<file path="config.mk">
export PLATFORM = asap7
export DESIGN_NAME = if_prefetch_stage_flat
export DESIGN_NICKNAME = d
export VERILOG_FILES = /design/src/rtl/if_prefetch_stage_if.sv /design/src/rtl/if_prefetch_stage.sv /design/src/flat_wrapper.sv
export SDC_FILE = /design/constraint.sdc
export NUM_CORES = 1
export LEC_CHECK = 0
export BUFFER_PORTS_ARGS = -buffer_cell BUFx2_ASAP7_75t_R
export CELL_PAD_IN_SITES_DETAIL_PLACEMENT = 0
export CELL_PAD_IN_SITES_GLOBAL_PLACEMENT = 2
export CORE_MARGIN = 1.2
export CORE_UTILIZATION = 39
export CORNER = TC
export CTS_BUF_LIST = BUFx8_ASAP7_75t_R BUFx16f_ASAP7_75t_R
export DETAILED_ROUTE_END_ITERATION = 10
export PLACE_DENSITY_LB_ADDON = 0.1
export RECOVER_POWER = 100
export SYNTH_ARGS = -nofsm -noshare
export SYNTH_HDL_FRONTEND = slang
export SYNTH_SLANG_ARGS = --single-unit
</file>
<file path="constraint.sdc">
# times in ps, capacitances in fF
create_clock -name Clock -period 510 [get_ports Clock]
set_clock_uncertainty 20 [all_clocks]
set_input_delay 25.5 -clock Clock [delete_from_list [all_inputs] [get_ports Clock]]
set_output_delay 25.5 -clock Clock [all_outputs]
set_load 0.5 [all_outputs]
</file>
<file path="src/rtl/if_prefetch_stage_if.sv">
// if_prefetch_stage_if
//   Instruction-memory bus between the fetch stage and the IM.
//   im_req/im_addr  : request valid and word address (held until im_gnt)
//   im_gnt          : IM accepts the request this cycle (req & gnt = issue)
//   im_rvalid/rdata : returned instruction, in issue order, >= 1 cycle after issue
//   master modport  : fetch-stage side; slave modport : IM side
interface if_prefetch_stage_if;
    logic        im_req;
    logic [31:0] im_addr;
    logic        im_gnt;
    logic        im_rvalid;
    logic [31:0] im_rdata;

    modport master (output im_req, output im_addr,
                    input  im_gnt, input  im_rvalid, input im_rdata);
    modport slave  (input  im_req, input  im_addr,
                    output im_gnt, output im_rvalid, output im_rdata);
endinterface

</file>
<file path="src/rtl/if_prefetch_stage.sv">
// if_prefetch_stage
//   Instruction-fetch stage with a prefetch queue in front of the IF/ID register.
//   It decouples the variable-latency IM from the pipeline, absorbs ID stalls and
//   flushes on branch/jump redirects. It shows a bubble (all zero) when empty.
//
//   Clock, Reset      : rising-edge clock, synchronous active-high reset
//   redirect          : taken branch/jump from ID
//   redirect_pc       : redirect target
//   id_stall          : ID cannot accept the head this cycle
//   im                : IM request/return bus (if_prefetch_stage_if.master)
//   if_valid          : head outputs hold a real instruction
//   if_Inst/PC/if_pc4 : head instruction, its address, address+4 (0 when !if_valid)
//
//   Optional macro IF_PERF_EN adds perf_fetched, perf_flushed, perf_starve counters.
//
//   state | meaning
//   IDLE  | first cycle after reset, nothing issued
//   RUN   | normal fetching
//   FLUSH | waiting for pre-redirect words to come back and be dropped
module if_prefetch_stage #(
    parameter int          DEPTH    = 4,
    parameter int          MAX_OUT  = 2,
    parameter logic [31:0] RESET_PC = 32'h0
) (
    input  logic                 Clock,
    input  logic                 Reset,
    input  logic                 redirect,
    input  logic [31:0]          redirect_pc,
    input  logic                 id_stall,
    if_prefetch_stage_if.master  im,
    output logic                 if_valid,
    output logic [31:0]          if_Inst,
    output logic [31:0]          PC,
`ifdef IF_PERF_EN
    output logic [31:0]          perf_fetched,
    output logic [31:0]          perf_flushed,
    output logic [31:0]          perf_starve,
`endif
    output logic [31:0]          if_pc4
);

    localparam int AW = $clog2(DEPTH);
    localparam int OW = $clog2(MAX_OUT + 1);
    localparam int SW = AW + 2;
    localparam logic [OW-1:0] MAX_OUT_C = OW'(MAX_OUT);
    localparam logic [SW-1:0] DEPTH_C   = SW'(DEPTH);

    typedef enum logic [1:0] {IDLE, RUN, FLUSH} state_t;

    state_t         state_q, state_d;
    logic [31:0]    fpc_q, fpc_d;
    logic [OW-1:0]  out_cnt_q, out_cnt_d;
    logic [OW-1:0]  discard_q, discard_d;
    logic [AW-1:0]  rd_q, rd_d, wr_q, wr_d;
    logic [AW:0]    cnt_q, cnt_d;
    logic [31:0]    addr_q [DEPTH];
    logic [31:0]    data_q [DEPTH];

    logic           ret, issue, push, pop, drop;
    logic [31:0]    push_addr;

    // Queue entries carry the fetch address; the oldest outstanding address is
    // recovered from the head of a small in-order address FIFO below.
    logic [31:0]    ofifo_q [MAX_OUT];
    logic [$clog2(MAX_OUT+1)-1:0] ordp_q, ordp_d;   // index of oldest in-flight addr
    logic [$clog2(MAX_OUT+1)-1:0] owrp_q, owrp_d;

    // A return with nothing tracked in flight (e.g. IM not reset with us) is ignored.
    assign ret = im.im_rvalid && (out_cnt_q != '0);

    assign if_valid = (cnt_q != '0);
    assign if_Inst  = if_valid ? data_q[rd_q] : 32'h0;
    assign PC       = if_valid ? addr_q[rd_q] : 32'h0;
    assign if_pc4   = if_valid ? addr_q[rd_q] + 32'd4 : 32'h0;

    assign im.im_addr = fpc_q;
    assign push_addr  = ofifo_q[ordp_q];

    function automatic logic [$clog2(MAX_OUT+1)-1:0] oinc(input logic [$clog2(MAX_OUT+1)-1:0] p);
        return (int'(p) == MAX_OUT - 1) ? '0 : p + 1'b1;
    endfunction

    always_comb begin
        state_d   = state_q;
        fpc_d     = fpc_q;
        out_cnt_d = out_cnt_q;
        discard_d = discard_q;
        rd_d      = rd_q;
        wr_d      = wr_q;
        cnt_d     = cnt_q;
        ordp_d    = ordp_q;
        owrp_d    = owrp_q;
        push      = 1'b0;
        pop       = 1'b0;
        drop      = 1'b0;

        im.im_req = (state_q == RUN) && !redirect &&
                    ((SW'(cnt_q) + SW'(out_cnt_q)) < DEPTH_C) &&
                    (out_cnt_q < MAX_OUT_C);
        issue     = im.im_req && im.im_gnt;

        if (ret)
            ordp_d = oinc(ordp_q);
        if (issue)
            owrp_d = oinc(owrp_q);

        if (redirect) begin
            // Head is not popped and a word returning now is dropped with the queue.
            drop      = ret;
            cnt_d     = '0;
            rd_d      = '0;
            wr_d      = '0;
            fpc_d     = redirect_pc;
            out_cnt_d = out_cnt_q - OW'(ret);
            discard_d = out_cnt_q - OW'(ret);
            state_d   = (out_cnt_q > OW'(ret)) ? FLUSH : RUN;
        end else begin
            if (issue)
                fpc_d = fpc_q + 32'd4;
            out_cnt_d = out_cnt_q + OW'(issue) - OW'(ret);
            if (ret) begin
                if (discard_q != '0) begin
                    drop      = 1'b1;
                    discard_d = discard_q - 1'b1;
                end else begin
                    push = 1'b1;
                end
            end
            pop   = if_valid && !id_stall;
            cnt_d = cnt_q + (AW+1)'(push) - (AW+1)'(pop);
            if (push)
                wr_d = wr_q + 1'b1;
            if (pop)
                rd_d = rd_q + 1'b1;
            case (state_q)
                IDLE:    state_d = RUN;
                FLUSH:   if (discard_d == '0) state_d = RUN;
                default: state_d = state_q;
            endcase
        end
    end

    always_ff @(posedge Clock) begin
        if (Reset) begin
            state_q   <= IDLE;
            fpc_q     <= RESET_PC;
            out_cnt_q <= '0;
            discard_q <= '0;
            rd_q      <= '0;
            wr_q      <= '0;
            cnt_q     <= '0;
            ordp_q    <= '0;
            owrp_q    <= '0;
        end else begin
            state_q   <= state_d;
            fpc_q     <= fpc_d;
            out_cnt_q <= out_cnt_d;
            discard_q <= discard_d;
            rd_q      <= rd_d;
            wr_q      <= wr_d;
            cnt_q     <= cnt_d;
            ordp_q    <= ordp_d;
            owrp_q    <= owrp_d;
        end
    end

    always_ff @(posedge Clock) begin
        if (issue && !Reset)
            ofifo_q[owrp_q] <= fpc_q;
        if (push && !Reset) begin
            addr_q[wr_q] <= push_addr;
            data_q[wr_q] <= im.im_rdata;
        end
    end

`ifdef IF_PERF_EN
    logic [31:0] flush_inc;
    assign flush_inc = (redirect ? 32'(cnt_q) : 32'h0) + 32'(drop);

    always_ff @(posedge Clock) begin
        if (Reset) begin
            perf_fetched <= '0;
            perf_flushed <= '0;
            perf_starve  <= '0;
        end else begin
            perf_fetched <= perf_fetched + 32'(push);
            perf_flushed <= perf_flushed + flush_inc;
            perf_starve  <= perf_starve + 32'(state_q == RUN && !if_valid && !id_stall);
        end
    end
`endif

endmodule

</file>
<file path="src/flat_wrapper.sv">
// flat-port wrapper written by rule: the top's interface ports become plain ports
module if_prefetch_stage_flat 
#(
    parameter int          DEPTH    = 4,
    parameter int          MAX_OUT  = 2,
    parameter logic [31:0] RESET_PC = 32'h0
)
  (Clock, Reset, redirect, redirect_pc, id_stall, if_valid, if_Inst, PC, if_pc4, im_im_req, im_im_addr, im_im_gnt, im_im_rvalid, im_im_rdata);
  if_prefetch_stage_if im_i ();
  input  logic Clock;
  input  logic Reset;
  input  logic redirect;
  input  logic [31:0] redirect_pc;
  input  logic id_stall;
  output logic if_valid;
  output logic [31:0] if_Inst;
  output logic [31:0] PC;
  output logic [31:0] if_pc4;
  output wire logic [$bits(im_i.im_req)-1:0] im_im_req;
  output wire logic [$bits(im_i.im_addr)-1:0] im_im_addr;
  input wire logic [$bits(im_i.im_gnt)-1:0] im_im_gnt;
  input wire logic [$bits(im_i.im_rvalid)-1:0] im_im_rvalid;
  input wire logic [$bits(im_i.im_rdata)-1:0] im_im_rdata;
  assign im_im_req = im_i.im_req;
  assign im_im_addr = im_i.im_addr;
  assign im_i.im_gnt = im_im_gnt;
  assign im_i.im_rvalid = im_im_rvalid;
  assign im_i.im_rdata = im_im_rdata;
  if_prefetch_stage #(.DEPTH(DEPTH), .MAX_OUT(MAX_OUT), .RESET_PC(RESET_PC)) u_core (.Clock(Clock), .Reset(Reset), .redirect(redirect), .redirect_pc(redirect_pc), .id_stall(id_stall), .im(im_i), .if_valid(if_valid), .if_Inst(if_Inst), .PC(PC), .if_pc4(if_pc4));
endmodule
</file>
==> summary.md, run 1 <==
| Metric | Value |
|---|---|
| Status | `finished, final reports clean` |
| FF-to-FF path depth | `9` |
| CP Depth | `11` |
| Slew HR | `28.89%` |
| Root Buffer | `BUFx8` |
| Final Max Tran Viols | `0` |
| Crit path buf inv count | `4` |
| Post-Syn Nets | `2167` |
| CTS buffer count | `23` |
| Share of cells above drive strength 1 | `40.41%` |
| FF+latch count, synth | `370` |
| CTS tree | `done` |
| DRC | `0` |
| Top FF cell, synth | `DFFHQNx1` |
| CTS Buffer Depth | `3` |
| Die Wd | `28.26 µm` |
| Critical path type | `reg2out` |
| PortBufs | `199` |
| Yosys warning count | `1` |
| Syn Area/Cell | `0.1243 µm²` |
| Final ANT Viol Nets | `0` |
| Worst reg-to-reg setup slack | `76 ps` |
| Min Hold Slack | `5.444 ps` |
| Clk pin slew, worst setup/hold paths | `17 ps` |
| DP Area | `274.7 µm²` |
| Final setup vio count | `0` |
| HP Class | `in2reg` |
| Number of global-route vias before repair | `17.26k` |
| Number of vias per cell | `6.746` |
| Area added between synthesis and finish | `18.98%` |
| Top Ports | `200` |
| Period Utilization, post-route | `99.58%` |
| Worst path cell trace | `BUFx3 > BUFx6f > BUFx12f > NAND2x1 > OA211x2 > OA222x2 > AND5x2 > AND3x4 > AO21x1 > AND3x2 > BUFx2` |
| Die area | `798.4 µm²` |
| DP Worst Slack | `40.90 ps` |
| Critical path peak fanout | `23` |
| GP Congestion | `0.5480` |
| Final hold viol count | `0` |
| RSZ-0062 raised after global routing | `true` |
| Worst-margin pin slew | `227.6 ps` |
| Design Area, Final | `310.2 µm²` |
| Nets | `2603` |
| Asr flop ratio synth | `0%` |
| Setup TNS Final | `0 ps` |
| FP Rows | `95` |
| Slowest stage cell, crit path | `DFFHQNx3` |
| Peak Freq | `1.969 GHz` |
| Routed length on M3 | `2.718 mm` |
| Global-route wire length before repair | `9.080 mm` |
| Cell variety after synth | `38` |
| Sequential share of the synthesized area | `41.38%` |
| Static Leak | `302.1 nW` |
| WL/cell | `2.133 µm` |
| PD cells | `7824 nW/µm²` |
| Crit-path max cell delay | `71 ps` |
| Overflow after GRT | `0` |
| ANT cells | `0` |
| Initial Util | `39.38%` |
| Cell family with most CP delay | `simple AND/OR/NAND/NOR gates` |
| Largest net degree at the start of global routing | `106` |
| H-tree Lvls | `1` |
| Final worst setup slack | `2.147 ps` |
| Min cycle time layout | `507.9 ps` |
| Core Region | `662.1 µm²` |
| Total power draw | `2.427 mW` |
| CP Capture Type | `primary output` |
| TritonRoute pass-1 iters | `4` |
| M4 WL | `334 µm` |
| Starting DRC count in detailed routing | `389` |
| Critical Path AT | `462 ps` |
| Worst EP required | `465 ps` |
| Die H | `28.26 µm` |
| Crit start category | `flop` |
| Via count | `18.80k` |
| GRT Overall Usage | `8.688%` |
| WL M2 | `2.758 mm` |
| Final HPWL DP | `3.844 mm` |
| Mapped cell area | `260.7 µm²` |
| Peak supply drop | `2.650 mV` |
| Cells after synthesis | `2097` |
| Total Wirelength | `5.944 mm` |
| Clk Latency, worst-skew pair | `94 ps` |
| Max-cap violation count | `0` |
| Cell count of the worst hold path | `6` |
| CTS sink count | `370` |
[area by class of cell]
cell class                      count  area, µm²
Clock inverter                     11     0.8894
Multi-Input combinational cell   1375      132.7
Tap cell                          238      6.940
Fill cell                        3626      351.8
Clock buffer                       30      8.456
Timing Repair Buffer              564      44.48
Sequential cell                   370      108.0
Inverter                          199      8.835
[per-stage QoR]
step           std cells  utilization [%]
2_1_floorplan       2097                -
3_5_place_dp        2416            41.49
6_report            2787            46.86
4_1_cts             2768            46.54
5_1_grt             2787            46.86
3_3_place_gp        2416            41.49
[cells by family (layout without fill, tap and decap cells)]
logic type                count (synthesis)  in the layout  share of synthesized area [%]
and+or+nand+nor                         705            706                          24.13
AOI/OAI and AO/OA                       650            650                          25.30
DFF                                     370            370                          41.38
buffers and inverters                   353            804                          8.024
xor gates and xnor gates                 19             19                          1.169
[worst reg2reg max path, stage delays in order (launching register included)]
cell	delay, ps
DFFHQNx1	74
OR4x1	59
OR4x2	63
OR3x1	56
OR4x1	51
AO21x1	24
AO22x1	26
BUFx2	19
AND2x2	18
BUFx2	19
[layout by cell type (no fill, tap or decap), types with 7 or more instances in the layout]
master and count:
OAI21x1 24, BUFx3 29, AO22x1 10, AOI21x1 13, OR3x1 20, AND2x2 70
BUFx2 507, OR5x1 7, AND3x1 26, INVx2 7, OR2x2 32, OR4x1 10
AO32x1 11, DFFHQNx1 367, XNOR2x2 15, INVx1 198, AO21x1 298, BUFx6f 14
BUFx16f 22, OA211x2 121, AND4x1 11, NOR2x1 281, BUFx8 8, OA21x2 154
NAND2x1 228
[Yosys cell counts (4+ instances only)]
library cell / instances / area [µm²]
AO32x1: 11 / 1.283
BUFx2: 139 / 10.13
XOR2x2: 4 / 0.6415
OA211x2: 121 / 14.11
AND3x1: 31 / 2.712
BUFx3: 5 / 0.4374
BUFx6f: 5 / 0.7290
NOR2x1: 281 / 24.58
NOR3x1: 4 / 0.6415
XNOR2x2: 15 / 2.406
OAI21x1: 24 / 2.799
DFFHQNx1: 370 / 107.9
AND4x1: 12 / 1.225
INVx1: 198 / 8.661
OA222x2: 5 / 0.8748
AO211x2: 4 / 0.9331
AO21x1: 301 / 26.33
NAND2x1: 230 / 20.12
OR4x1: 10 / 1.021
AOI21x1: 13 / 1.516
AO22x1: 10 / 1.312
OR3x1: 20 / 1.750
OR5x1: 7 / 0.8165
AND2x2: 70 / 6.124
OR2x2: 32 / 2.799
OA21x2: 154 / 15.72
[where the power goes]
| part | switching [mW] | internal (mW) |
|---|---|---|
| Clock | 0.317 | 0.357 |
| Sequential | 0.0872 | 1.05 |
| Combinational | 0.255 | 0.356 |
| Total | 0.659 | 1.77 |
[repair_timing]
| item | 4_1_cts | 5_1_grt |
|---|---|---|
| endpoints found under the hold margin | 174 | 11 |
| setup buffers | 9 | 11 |
| resized for setup | 27 | 13 |
| setup endpoints to repair | 21 | 17 |
| pin swaps | 4 | 9 |
| hold buffers | 301 | 5 |
| cloned | 1 | 3 |
[path summary, 6_finish.rpt]
path,startpoint,end
worst max-delay path,flop,if_pc4[30]
worst min-delay path,im_im_rdata[17],u_core.data_q[3][17]
worst max register to register,u_core.im.im_addr[3],u_core.im.im_addr[24]
worst min register to register,u_core.im.im_addr[10],u_core.ofifo_q[1][10]
[flip-flops by register name, indices dropped and copies added, names as in the netlist, named ones only]
name               count
u_core.ordp_q          1
u_core.ofifo_q        64
u_core.out_cnt_q       2
u_core.rd_q            2
u_core.addr_q        128
u_core.state_q         2
u_core.owrp_q          1
u_core.wr_q            2
u_core.cnt_q           3
u_core.im.im_addr     32
u_core.discard_q       2
u_core.data_q        128
[layer usage]
| layer | vias up | share of wire (%) | GRT usage, % |
|---|---|---|---|
| M1 | 7793 | - | - |
| M2 | 10250 | 46 | 22.31 |
| M3 | 621 | 46 | 17.15 |
| M4 | 136 | 5.6 | 1.492 |
| M5 | 0 | 2.3 | 1.310 |
| M6 | 0 | 0 | 0 |
| M7 | - | 0 | 0 |
No activity file was read; power rests on OpenSTA's default activity.
==> inputs of run 2 (changes only) <==
--- a/config.mk
+++ b/config.mk
@@ -5,6 +5,7 @@
 export SDC_FILE = /design/constraint.sdc
 export NUM_CORES = 1
 export LEC_CHECK = 0
+export ABC_AREA = 1
 export BUFFER_PORTS_ARGS = -buffer_cell BUFx2_ASAP7_75t_R
 export CELL_PAD_IN_SITES_DETAIL_PLACEMENT = 0
 export CELL_PAD_IN_SITES_GLOBAL_PLACEMENT = 2
==> summary.md, run 2 <==
| Metric | Value |
|---|---|
| Status | `finished, final reports clean` |
| Static Leak | `319.7 nW` |
| Final hold viol count | `0` |
| GRT Overall Usage | `9.195%` |
| Yosys warning count | `1` |
| Synth top area share | `38.53%` |
| Initial Util | `39.59%` |
| CTS buffer count | `23` |
| Critical Path AT | `459 ps` |
| Final setup vio count | `0` |
| Core Region | `707.3 µm²` |
| Asr flop ratio synth | `0%` |
| Post-synth top cells | `NOR2x1, AO21x1, DFFHQNx1, NAND2x1, INVx1` |
| Top FF cell, synth | `DFFHQNx1` |
| FF+latch count, synth | `370` |
| Starting DRC count in detailed routing | `349` |
| Cell variety after synth | `31` |
| Die H | `29.19 µm` |
| Min Hold Slack | `6.187 ps` |
| Most common cell in the netlist | `NOR2x1` |
| Slew HR | `2.412%` |
| CTS Buffer Depth | `3` |
| WL/cell | `2.220 µm` |
| Fill cell count | `3823` |
| Via count | `20.59k` |
| Final Max Tran Viols | `0` |
| DRC | `0` |
| H-tree Lvls | `1` |
| Period Utilization, post-route | `98.97%` |
| Routed length on M3 | `2.989 mm` |
| Crit start category | `flop` |
| FP Rows | `98` |
| Worst reg-to-reg setup slack | `33 ps` |
| Critical path peak fanout | `34` |
| CTS tree | `done` |
| Number of global-route vias before repair | `18.94k` |
| Finished Core Util | `47.02%` |
| Final HPWL DP | `4.516 mm` |
| Critical path type | `reg2out` |
| Peak Freq | `1.981 GHz` |
| GP Congestion | `0.5566` |
| M4 WL | `434 µm` |
| TritonRoute pass-1 iters | `4` |
| Syn Area/Cell | `0.1234 µm²` |
| Root Buffer | `BUFx8` |
| Overflow after GRT | `0` |
| Max-cap violation count | `0` |
| Final ANT Viol Nets | `0` |
| Min cycle time layout | `504.7 ps` |
| Leading cell type in the layout, fill and taps excluded | `BUFx2` |
| HP Class | `in2reg` |
| Most frequent cells in the layout | `BUFx2, NOR2x1, AO21x1` |
| WL M2 | `3.183 mm` |
| Peak supply drop | `2.521 mV` |
| Mapped cell area | `280.0 µm²` |
| Largest net degree at the start of global routing | `79` |
| Total Wirelength | `6.732 mm` |
| Number of vias per cell | `6.787` |
| Worst-margin pin slew | `312.3 ps` |
| Clk pin slew, worst setup/hold paths | `16 ps` |
| Clk Latency, worst-skew pair | `94 ps` |
| Yosys top cell by area | `DFFHQNx1` |
| Global-route wire length before repair | `10.30 mm` |
| Area added between synthesis and finish | `18.77%` |
| PortBufs | `199` |
| Nets | `2841` |
| CTS sink count | `370` |
| RSZ-0062 raised after global routing | `true` |
| Setup TNS Final | `0 ps` |
| Post-Syn Nets | `2340` |
| Share of cells above drive strength 1 | `32.04%` |
| Die Wd | `29.19 µm` |
| CP Capture Type | `primary output` |
| Top post-synthesis cells by area | `DFFHQNx1, NOR2x1, AO21x1` |
| Worst EP required | `465 ps` |
| Cells after synthesis | `2270` |
| Top Ports | `200` |
| Largest regs | `u_core.addr_q: 128 flops, u_core.data_q: 128 flops, u_core.ofifo_q: 64 flops` |
| PD cells | `6819 nW/µm²` |
| Sequential share of the synthesized area | `38.53%` |
| ANT cells | `0` |
| Die area | `852.3 µm²` |
run 2: cell count changes in the layout (fill, tap and decap cells not counted), moves of 49 or more:
cell / previous run / this run
AOI21x1: 13 / 80
AO21x1: 298 / 379
NOR2x1: 281 / 400
OAI21x1: 24 / 112
AND2x2: 70 / 21
OA211x2: 121 / 0
run 2: final timing paths:
kind         cells past startpoint                   end                start
max reg2reg                      8  u_core.data_q[1][10]  u_core.out_cnt_q[1]
min reg2reg                      2   u_core.addr_q[3][1]  u_core.addr_q[3][1]
max                             12            if_pc4[29]                 flop
min                              5        u_core.rd_q[0]                Reset
run 2: logic make-up (layout without fill, tap and decap cells):
kind of cell	Yosys count	after routing	synth area share (%)
buf+inv	330	847	7.550
xor+xnor	7	7	0.4009
simple gates	782	782	25.22
flops	370	370	38.53
compound gates	781	781	28.29
run 2: per-layer routing:
metal  global-route usage (%)  vias to the layer above  share of wire [%]
M1                          -                     8440                  -
M2                      24.50                    11210                 47
M3                      17.39                      804                 44
M4                      1.637                      128                6.4
M5                      1.309                        0                1.9
M6                          0                        0                  0
M7                          0                        -                  0
run 2: worst max-delay path, cell delays in order (launching register included):
cell and delay [ps]:
DFFHQNx3 86, INVx6 24, BUFx16f 28, NOR2x2 23, OAI22x1 30, NOR2x1 23
NAND2x1 27, NOR2x1 21, NAND2x1 20, INVx1 13, AOI21x1 14, NOR2x1 14
BUFx2 19
run 2: cell type report:
type | instances | area, µm² | area share (%)
Timing Repair Buffer | 628 | 48.89 | 14.70
Sequential cell | 370 | 108.0 | 32.46
Timing Repair inverter | 1 | 0.08748 | 0.02630
Clock inverter | 12 | 0.9331 | 0.2806
Tap cell | 246 | 7.173 | 2.157
Inverter | 177 | 8.048 | 2.420
Multi-Input combinational cell | 1570 | 151.5 | 45.55
Clock buffer | 29 | 7.990 | 2.402
run 2: metrics by stage:
stage	total power [mW]	instances	worst slack (ps)	cell area, µm²
floorplan	1.496	2270	161.0	280.0
global placement	1.574	2603	77.26	293.1
detailed placement	1.575	2603	74.83	293.1
CTS	2.252	2995	1.546	328.5
global route	2.340	3033	-12.08	332.6
finish	2.268	3033	5.260	332.6
run 2: what timing repair did:
| item | CTS | global route |
|---|---|---|
| endpoints found under the setup margin | 23 | 32 |
| resized for setup | 20 | 17 |
| endpoints found under the hold margin | 177 | 0 |
| setup buffers | 10 | 35 |
| hold buffers | 340 | 0 |
| pin swaps | 11 | 29 |
| gates cloned | 1 | 3 |
run 2: report_power, final:
part / switching, mW / leakage (nW) / internal (mW)
Clock: 0.307 / 13.1 / 0.335
Sequential: 0.0525 / 80.9 / 0.976
Combinational: 0.306 / 226 / 0.291
Total: 0.665 / 320 / 1.60
==> inputs of run 3 (changes only) <==
--- a/config.mk
+++ b/config.mk
@@ -15,7 +15,6 @@
 export CTS_BUF_LIST = BUFx8_ASAP7_75t_R BUFx16f_ASAP7_75t_R
 export DETAILED_ROUTE_END_ITERATION = 10
 export PLACE_DENSITY_LB_ADDON = 0.1
-export RECOVER_POWER = 100
 export SYNTH_ARGS = -nofsm -noshare
 export SYNTH_HDL_FRONTEND = slang
 export SYNTH_SLANG_ARGS = --single-unit
==> summary.md, run 3 (synthesis gave the netlist of run 2 again) <==
| Metric | Value |
|---|---|
| Final Max Tran Viols | `0` |
| GRT Overall Usage | `9.195%` |
| Total power draw | `2.268 mW` |
| GP Congestion | `0.5566` |
| Worst-margin pin slew | `194.3 ps` |
| Root Buffer | `BUFx8` |
| CTS buffer count | `23` |
| RSZ-0062 raised after global routing | `true` |
| Setup TNS Final | `0 ps` |
| GR Layer Usage M3 | `17.39%` |
| Period Utilization, post-route | `98.55%` |
| DRC | `0` |
| WL M2 | `3.209 mm` |
| Design Area, Final | `333.5 µm²` |
| HP Class | `in2reg` |
| CTS tree | `done` |
| Max-cap violation count | `0` |
| Top Ports | `200` |
| Final ANT Viol Nets | `0` |
| Min cycle time layout | `502.6 ps` |
| Number of vias per cell | `6.825` |
| H-tree Lvls | `1` |
| Final worst setup slack | `7.398 ps` |
| FP Rows | `98` |
| Number of global-route vias before repair | `18.94k` |
| Total Wirelength | `6.739 mm` |
| Nets | `2841` |
| Final hold viol count | `0` |
| ANT cells | `0` |
| Static Leak | `322.8 nW` |
| Clk pin slew, worst setup/hold paths | `17 ps` |
| GR M4 Demand/Resource | `1.637%` |
| Slew HR | `39.29%` |
| DP Worst Slack | `74.83 ps` |
| WL/cell | `2.222 µm` |
| Initial Util | `39.59%` |
| Die Wd | `29.19 µm` |
| Share of cells above drive strength 1 | `32.26%` |
| Starting DRC count in detailed routing | `344` |
| Global-route wire length before repair | `10.30 mm` |
| Routed length on M3 | `2.997 mm` |
| PD cells | `6801 nW/µm²` |
| DP Area | `293.1 µm²` |
| Crit start category | `flop` |
| M2 usage | `24.50%` |
| Critical path type | `reg2out` |
| Finished Core Util | `47.16%` |
| Peak supply drop | `2.511 mV` |
| Most frequent cells in the layout | `BUFx2, NOR2x1, AO21x1` |
| Worst EP required | `465 ps` |
| Die area | `852.3 µm²` |
| Die H | `29.19 µm` |
| M4 WL | `409 µm` |
| Peak Freq | `1.990 GHz` |
| Final HPWL DP | `4.516 mm` |
| Final setup vio count | `0` |
| TritonRoute pass-1 iters | `4` |
| Critical Path AT | `457 ps` |
| CTS Buffer Depth | `3` |
| Largest regs | `u_core.addr_q: 128 flops, u_core.data_q: 128 flops, u_core.ofifo_q: 64 flops` |
| CTS sink count | `370` |
| Critical path peak fanout | `34` |
| Via count | `20.70k` |
| Clk Latency, worst-skew pair | `94 ps` |
| Overflow after GRT | `0` |
| Area added between synthesis and finish | `19.11%` |
| PortBufs | `199` |
| Status | `finished, final reports clean` |
| CP Capture Type | `primary output` |
| Leading cell type in the layout, fill and taps excluded | `BUFx2` |
| Core Region | `707.3 µm²` |
| GRT busiest layer | `M2` |
| Largest net degree at the start of global routing | `79` |
run 3: per-stage QoR:
step	instances	hold slack, ps
final	3033	6.224
after global routing	3033	1.811
after CTS	2995	0.2415
after detailed placement	2603	32.70
after global placement	2603	32.44
after floorplan	2270	9.967
run 3: where the power goes:
part           switching [mW]  internal, mW  total [mW]
registers              0.0526         0.976        1.03
clock network           0.307         0.335       0.642
logic                   0.306         0.292       0.598
run 3: cell type report:
class	count	area, µm²
clock buffer	29	7.990
tap	246	7.173
timing repair buffer	628	49.64
clock inverter	12	0.9331
timing repair inverter	1	0.08748
fill	3813	373.8
inverter	177	8.106
sequential	370	108.0
multi-input combinational	1570	151.6
run 3: path summary, 6_finish.rpt:
check	slack [ps]	end	startpoint	cells after the start
hold reg to reg	43	u_core.addr_q[3][1]	u_core.addr_q[3][1]	2
setup reg to reg	75	u_core.im.im_addr[27]	u_core.cnt_q[0]	10
setup / recovery	7	if_pc4[29]	flop	12
hold / removal	6	flop	Reset	5
run 3: per-layer routing:
| metal | up-vias | share of wire (%) |
|---|---|---|
| M7 | - | 0 |
| M6 | 0 | 0 |
| M1 | 8440 | - |
| M3 | 767 | 44 |
| M5 | 0 | 1.8 |
| M2 | 11360 | 48 |
| M4 | 130 | 6.1 |
run 3: worst max-delay path: stages (launching register included):
cell      delay, ps
DFFHQNx3         86
INVx6            24
BUFx16f          29
NOR2x2           23
OAI22x1          30
NOR2x1           23
NAND2x1          27
NOR2x1           21
NAND2x1          20
INVx1            13
AOI21x1          14
NOR2x1           14
BUFx2            19
run 3: what timing repair did:
action                     CTS  global route
setup buffers               10            35
resized for setup           20            17
cloned                       1             3
hold endpoints to repair   177             0
hold buffers               340             0
pin swaps                   11            29
setup endpoints to repair   23            32
